--- config.mk ---
export PLATFORM = asap7
export DESIGN_NAME = fetch_queue
export DESIGN_NICKNAME = d
export VERILOG_FILES = /design/src/rtl/fetch_queue.sv
export SDC_FILE = /design/constraint.sdc
export NUM_CORES = 1
export LEC_CHECK = 0
export BUFFER_PORTS_ARGS = -buffer_cell BUFx2_ASAP7_75t_R
export CORE_MARGIN = 1
export CORE_UTILIZATION = 49
export CORNER = WC
export DETAILED_ROUTE_END_ITERATION = 10
export PLACE_DENSITY = 0.72
export SLEW_MARGIN = 40
export SYNTH_ARGS = -nofsm -noshare
export SYNTH_HDL_FRONTEND = slang
export SYNTH_SLANG_ARGS = --single-unit
--- constraint.sdc ---
# times in ps, capacitances in fF
create_clock -name clk -period 550 [get_ports clk]
set_input_delay 110 -clock clk [delete_from_list [all_inputs] [get_ports clk]]
set_output_delay 110 -clock clk [all_outputs]
set_load 5 [all_outputs]
--- src/rtl/fetch_queue.sv ---
// fetch_queue -- instruction fetch stage feeding the single-cycle core.
//
// Issues word-aligned fetch requests over a req/gnt handshake, collects the
// in-order responses into a DEPTH-entry FIFO tagged with their PCs, and hands
// them to the core over a valid/ready port. A redirect flushes the queue,
// restarts fetch at redirect_pc and discards responses still in flight.
//
// Optional feature: define FETCH_BYPASS_EN to forward an accepted response
// straight to the output when the queue is empty (0-cycle response latency).
//
// Ports:
//   clk, rst                  clock, synchronous active-high reset
//   mem_req, mem_addr         fetch request / word address (= fetch_pc)
//   mem_gnt                   request accepted this cycle
//   mem_rvalid, mem_rdata     in-order instruction response
//   redirect, redirect_pc     flush and restart fetch at redirect_pc
//   out_valid, out_ready      head-of-queue handshake to the core
//   out_pc, out_instr         head entry (0 / DEADBEEF when not valid)

module fetch_queue #(
    parameter int          DEPTH    = 4,
    parameter logic [31:0] RESET_PC = 32'h00400000
) (
    input  logic        clk,
    input  logic        rst,
    output logic        mem_req,
    output logic [31:0] mem_addr,
    input  logic        mem_gnt,
    input  logic        mem_rvalid,
    input  logic [31:0] mem_rdata,
    input  logic        redirect,
    input  logic [31:0] redirect_pc,
    output logic        out_valid,
    input  logic        out_ready,
    output logic [31:0] out_pc,
    output logic [31:0] out_instr
);

    localparam int          CW      = $clog2(DEPTH + 1);
    localparam int          PW      = $clog2(DEPTH);
    localparam logic [CW:0] CREDITS = (CW + 1)'(DEPTH);

    typedef struct packed {
        logic [31:0] pc;
        logic [31:0] instr;
    } entry_t;

    entry_t          q [DEPTH];
    logic [PW-1:0]   rd_ptr, wr_ptr;
    logic [CW-1:0]   count, outstanding, drop_cnt;
    logic [31:0]     fetch_pc, resp_pc;
    logic            issue, accept, bypass, q_valid, push, pop;

    // Every queued word plus every in-flight request holds a credit, so the
    // queue can never be asked to accept more than it can hold.
    assign mem_req  = !rst && !redirect &&
                      (({1'b0, count} + {1'b0, outstanding}) < CREDITS);
    assign mem_addr = fetch_pc;
    assign issue    = mem_req && mem_gnt;

    // A response is kept only when no stale words are pending and it does
    // not land in a redirect cycle (that one is counted into drop_cnt instead).
    assign accept  = mem_rvalid && (drop_cnt == '0) && !redirect;
    assign q_valid = (count != '0);

`ifdef FETCH_BYPASS_EN
    assign bypass = accept && !q_valid;
`else
    assign bypass = 1'b0;
`endif

    assign pop  = q_valid && out_ready;
    // A bypassed word taken by the core the same cycle never enters the queue.
    assign push = accept && !(bypass && out_ready);

    always_comb begin
        out_valid = q_valid || bypass;
        out_pc    = 32'h0;
        out_instr = 32'hDEADBEEF;
        if (q_valid) begin
            out_pc    = q[rd_ptr].pc;
            out_instr = q[rd_ptr].instr;
        end else if (bypass) begin
            out_pc    = resp_pc;
            out_instr = mem_rdata;
        end
    end

    always_ff @(posedge clk) begin
        if (rst) begin
            fetch_pc    <= RESET_PC;
            resp_pc     <= RESET_PC;
            count       <= '0;
            outstanding <= '0;
            drop_cnt    <= '0;
            rd_ptr      <= '0;
            wr_ptr      <= '0;
        end else begin
            // No issue happens in a redirect cycle, so this holds for both paths.
            outstanding <= outstanding + CW'(issue) - CW'(mem_rvalid);
            if (redirect) begin
                fetch_pc <= redirect_pc;
                resp_pc  <= redirect_pc;
                count    <= '0;
                rd_ptr   <= '0;
                wr_ptr   <= '0;
                // Everything still in flight after this cycle's response is stale.
                drop_cnt <= outstanding - CW'(mem_rvalid);
            end else begin
                if (issue)
                    fetch_pc <= fetch_pc + 32'd4;
                if (mem_rvalid && (drop_cnt != '0))
                    drop_cnt <= drop_cnt - 1'b1;
                if (accept)
                    resp_pc <= resp_pc + 32'd4;
                if (push)
                    wr_ptr <= wr_ptr + 1'b1;
                if (pop)
                    rd_ptr <= rd_ptr + 1'b1;
                case ({push, pop})
                    2'b10:   count <= count + 1'b1;
                    2'b01:   count <= count - 1'b1;
                    default: count <= count;
                endcase
            end
        end
    end

    // Storage needs no reset; validity is carried by count.
    always_ff @(posedge clk) begin
        if (!rst && push)
            q[wr_ptr] <= '{pc: resp_pc, instr: mem_rdata};
    end

    always_ff @(posedge clk) begin
        if (!rst)
            assert (!(push && (count == CW'(DEPTH))));
    end

endmodule

## Word-level counts from Yosys, hierarchy flattened

Memory sizes are Yosys's and may differ from the RTL's. A register that Yosys moved wholly into a read port is not among the register bits.
Index checks and enable logic that the tools add are counted.

- Memory bits (writable): 256
- Memories: 1
- Register bits after elaboration: 77
- Logic and storage cells: 53

Memory list:

| memory | words | width | read ports | clocked after Yosys merged registers in | write ports | RTL line | text |
|---|---|---|---|---|---|---|---|
| q | 4 | 64 | 1 | 1 | 1 | 48 | `entry_t q [DEPTH];` |

- Add/subtract/negate cells: 11
- Eq/ne operators: 2
- $lt $le $gt $ge: 1
- Reduce and logical (&&, ||, !) cells: 18
- Muxes and demuxes: 13

Operator list:

| cell | number |
|---|---|
| two-way mux 32 bit | 6 |
| adder 32 x 3 -> 32 bit, second input constant | 2 |
| logical AND 1 bit | 8 |
| nonzero test 2 bit | 4 |
| two-way mux 3 bit | 2 |
| one-hot mux 3 bit (2 select lines) | 1 |
| nonzero test 3 bit | 2 |
| subtractor 3 x 1 -> 3 bit | 2 |
| subtractor 3 x 1 -> 3 bit, second input constant | 2 |
| adder 2 x 1 -> 2 bit, second input constant | 2 |
| adder 3 x 3 -> 4 bit | 1 |
| < comparator 4 x 3 -> 1 bit, second input constant | 1 |
| two-way mux 2 bit | 2 |
| adder 3 x 1 -> 3 bit | 1 |
| adder 3 x 1 -> 3 bit, second input constant | 1 |
| zero test 3 bit | 1 |
| equality test 2 x 1 -> 1 bit, second input constant | 1 |
| equality test 2 bit, second input constant | 1 |
| zero test 1 bit | 2 |
| two-way mux 1 bit | 2 |
| OR reduction 2 bit | 1 |

## Logic depth before layout (Yosys ltp)

- Depth after elaboration: 6
- Gate-level depth with buffers: 11

## Worst setup path after synthesis

Ideal clock, no wire load.

- Path kind: flip-flop to flip-flop
- Start: register outstanding[1]
- End: register outstanding[2]
- Setup time: 28.1 ps
- Clock period less this slack: 632.7 ps
- Data required time: 521.9 ps
- Setup slack: -82.7 ps
- Buffers on the path: 3
- Data arrival time: 604.6 ps
- Cell stages (with the launch flop): 12
- Cells stage by stage: DFFHQNx1 > BUFx2 > AOI211x1 > OR5x1 > BUFx2 > BUFx2 > NAND2x1 > AOI21x1 > FAx1 > XNOR2x2 > XNOR2x2 > AND2x2

- Cells in the longest elaborated chain, start to end: 6

RTL lines:

| item | RTL line | text |
|---|---|---|
| start, declared | 50 | `logic [CW-1:0] count, outstanding, drop_cnt;` |
| start signal, assigned | 100 | `outstanding <= outstanding + CW'(issue) - CW'(mem_rvalid);` |
| adder 3 x 3 -> 4 bit | 57 | `(({1'b0, count} + {1'b0, outstanding}) < CREDITS);` |
| < comparator 4 x 3 -> 1 bit | 57 |  |
| logical AND 1 bit | 56 | `assign mem_req = !rst && !redirect &&` |
| logical AND 1 bit | 59 | `assign issue = mem_req && mem_gnt;` |
| adder 3 x 1 -> 3 bit (*) | 100 |  |
| subtractor 3 x 1 -> 3 bit (*) | 100 |  |

Every way passes the cells marked *; elsewhere a longest branch is shown, timed or not.
A chain may end at the register's enable or synchronous reset.

==> impl_metrics.csv <==
group,metric,value,unit
sta,min_period,599,ps
worst_setup_path,r2r_end,"outstanding[2]",
grt,grt_pass1_wl,8130,um
final_layout,multi_input_area,122,um^2
placed_design,port_buffers,167,
sta,whs,14.1,ps
synthesis,synth_compound_area_frac,0.252,
worst_setup_path,cp.arrival,489,ps
sta,timing.fmax,1670,MHz
final_layout,fin_nets,2116,
clock_tree,htree_levels,1,
drt,drt-total-wl,5290,um
worst_setup_path,worstReg2RegStart,"count[1]",
worst_setup_path,critPathCaptureType,"output pin",
outcome,outcome,"finished, violations left",
flow_run,max_cap_viol_count,0,
worst_hold_path,holdCritPathClass,"input pin to flop",
power_and_ir_drop,power,0.00163,W
drt,vias_per_cell,7.77,
clock_tree,numCtsBuffers,20,
drt,routedWlPerCell,2.38,um
drt,first_iter_violations,350,
sta,slew-limit-headroom,0.512,
floorplan,die_area,585,um^2
sta,tightest_slew,156,ps
drt,route.m4.wl,550,um
synthesis,synth_fa_ha_area_frac,0.000846,
worst_hold_path,hold_path_end,"mem_addr[4]",
clock_tree,tritoncts,"done",
grt,gr-total-overflow,0,
floorplan,core_area,484,um^2
placed_design,pre_cts_ws,12.6,ps
final_layout,drive_gt1_frac,0.383,
outcome,violations,"setup timing",
worst_hold_path,hp-start,"redirect_pc[4]",
floorplan,start_util,0.498,
placed_design,gp_congestion,0.564,
worst_setup_path,cp_num_buf_inv,3,
worst_setup_path,cp_top_family,"buffers and inverters",
sta,setup-violations-final,64,
power_and_ir_drop,ir_drop,0.00271,V
clock_tree,cts.sinks,333,
final_layout,diodes,0,
floorplan,rows,81,
placed_design,place_area,253,um^2
sta,skew,14.4,ps
grt,grt_pass1_vias,15400,
worst_setup_path,crit_chain,"BUFx6f, BUFx6f, OA211x2, OA21x2, BUFx3",
final_layout,num-fill-cells,2437,
sta,layout_setup_ws,-49.0,ps
worst_setup_path,reg2regPathDepth,9,
synthesis,syn_nets,2010,
synthesis,synth_top_area_cell,"DFFHQNx1",
sta,rsz0062_at_grt,"true",
floorplan,num_io_pins,168,
synthesis,syn_area,241,um^2
synthesis,synth.distinct_cells,34,
drt,drc,0,
drt,highest_layer,"M5",
drt,first_pass_iters,4,
worst_hold_path,hold_depth,2,
final_layout,final-seq-area,97.2,um^2
synthesis,ys_warn_count,1,
floorplan,die_w,24.2,um
worst_setup_path,rrSetupSlack,44,ps
clock_tree,cts-root-buf,"BUFx8",
synthesis,synth-simple-area-share,0.238,
worst_setup_path,timing.critical_path.mode_cell,"BUFx6f",
worst_setup_path,setup.worst_path.class,"flop to output pin",
worst_setup_path,cp_max_fo,22,
drt,wl_m2,2100,um
final_layout,final_common_cell,"DFFHQNx1",
synthesis,synth_comb_area_leader,"compound AO/OA/AOI/OAI gates",
worst_setup_path,slowest_stage,"DFFHQNx3",
clock_tree,cts.clk_slew.worst_paths,24,ps
grt,grt.total_usage,0.106,
synthesis,syn_inst,1939,
worst_setup_path,setup.worst_path.start_class,"flop",
synthesis,synth_xor_xnor_area_share,0.0153,
synthesis,ys_seq_area_frac,0.402,
floorplan,die_y,24.2,um
power_and_ir_drop,power_density,6080,nW/um^2
sta,hold_viol,0,
power_and_ir_drop,p_leak,3750,nW
synthesis,netlist.area_leader.share,0.402,
clock_tree,hold_buffers,0,
final_layout,syn_to_final_growth,11.3,%
sta,min_period_over_period,1.09,
worst_setup_path,worstPathRequired,440,ps
synthesis,ys_ff_latch,333,
clock_tree,clock_latency,130,ps
synthesis,yosys-top-cells-area,"DFFHQNx1, NAND2x1, OA211x2, OA21x2, BUFx2",
drt,antenna_left,0,
synthesis,syn-mean-instance-area,0.124,um^2
final_layout,post-route-cell-area,269,um^2
sta,final_max_slew_viol_count,0,
grt,grt_start_max_net_pins,51,
worst_setup_path,critical_path.max_stage_delay,121,ps
drt,vias,17200,
drt,dr_wl_m3,2530,um
final_layout,final_cell_mix,"DFFHQNx1, NAND2x1, INVx1",
placed_design,dp_hpwl,3590,um
clock_tree,cts_buffer_depth,3,
## registers in the layout, indices dropped and copies added, names as in the netlist, named ones only
register / count
count: 3
resp_pc: 31
rd_ptr: 2
mem_addr: 31
q: 256
drop_cnt: 3
outstanding: 3
wr_ptr: 2
## repair_timing
item,4_1_cts,5_1_grt
pin swaps,27,10
gates resized for setup,170,12
setup buffers,7,1
gates cloned,2,3
endpoints found under the setup margin,65,64
## through the flow
stage / utilization / std cells / setup TNS, ps
2_1_floorplan: - / 1939 / -16.7
3_3_place_gp: 0.522 / 2168 / 0
3_5_place_dp: 0.522 / 2168 / 0
4_1_cts: 0.551 / 2212 / -2250
5_1_grt: 0.555 / 2220 / -3338
6_report: 0.555 / 2220 / -2385
## report_power, final
part	leakage, nW	switching, W	total [W]	internal (W)
registers	949	0.0000792	0.000812	0.000732
logic	2620	0.000143	0.000369	0.000223
clock network	185	0.000198	0.000450	0.000252
## kinds of logic after synthesis
kind of cell	Yosys count
adder cells (fa/ha/maj)	1
flip-flops	333
AO/OA/AOI/OAI	570
buffers and inverters	377
AND/OR/NAND/NOR	635
XOR/XNOR	23
## layer usage
metal  global-route usage  up-vias
M7                      0        -
M6                      0        0
M5                 0.0155        0
M4                 0.0246       90
M3                  0.215      999
M2                  0.259     9466
M1                      -     6684
## area by class of cell
| type | count | share of cell area |
|---|---|---|
| Tap cell | 162 | 0.0176 |
| Clock buffer | 32 | 0.0313 |
| Multi-Input combinational cell | 1229 | 0.455 |
| Timing Repair Buffer | 268 | 0.100 |
| Sequential cell | 333 | 0.362 |
| Inverter | 193 | 0.0317 |
| Clock inverter | 3 | 0.00195 |
## synthesized netlist by cell type (all sizes together)
cell type / n
AOI221: 3
XNOR2: 16
INV: 193
OA21: 164
AND2: 123
XOR2: 7
NOR3: 6
OR5: 8
OAI21: 20
AO33: 1
AND3: 24
AOI211: 2
BUF: 184
NOR2: 88
OR4: 41
FA: 1
AO21: 149
DFFHQN: 333
AO221: 4
AOI22: 3
AO211: 2
OA31: 2
AOI21: 45
OR3: 69
NAND2: 250
OR2: 12
AND4: 5
OA211: 149
NAND3: 4
AND5: 5
AO22: 8
AO32: 18
## worst max-delay path by stage
stage	depth (start not counted)	endpoint
after floorplan	11	outstanding[2]
after global placement	9	outstanding[2]
after detailed placement	9	outstanding[2]
after CTS	5	out_instr[10]
after global routing	7	out_pc[28]
final	5	out_pc[5]
Note: power is estimated with default switching activity, not from simulation.
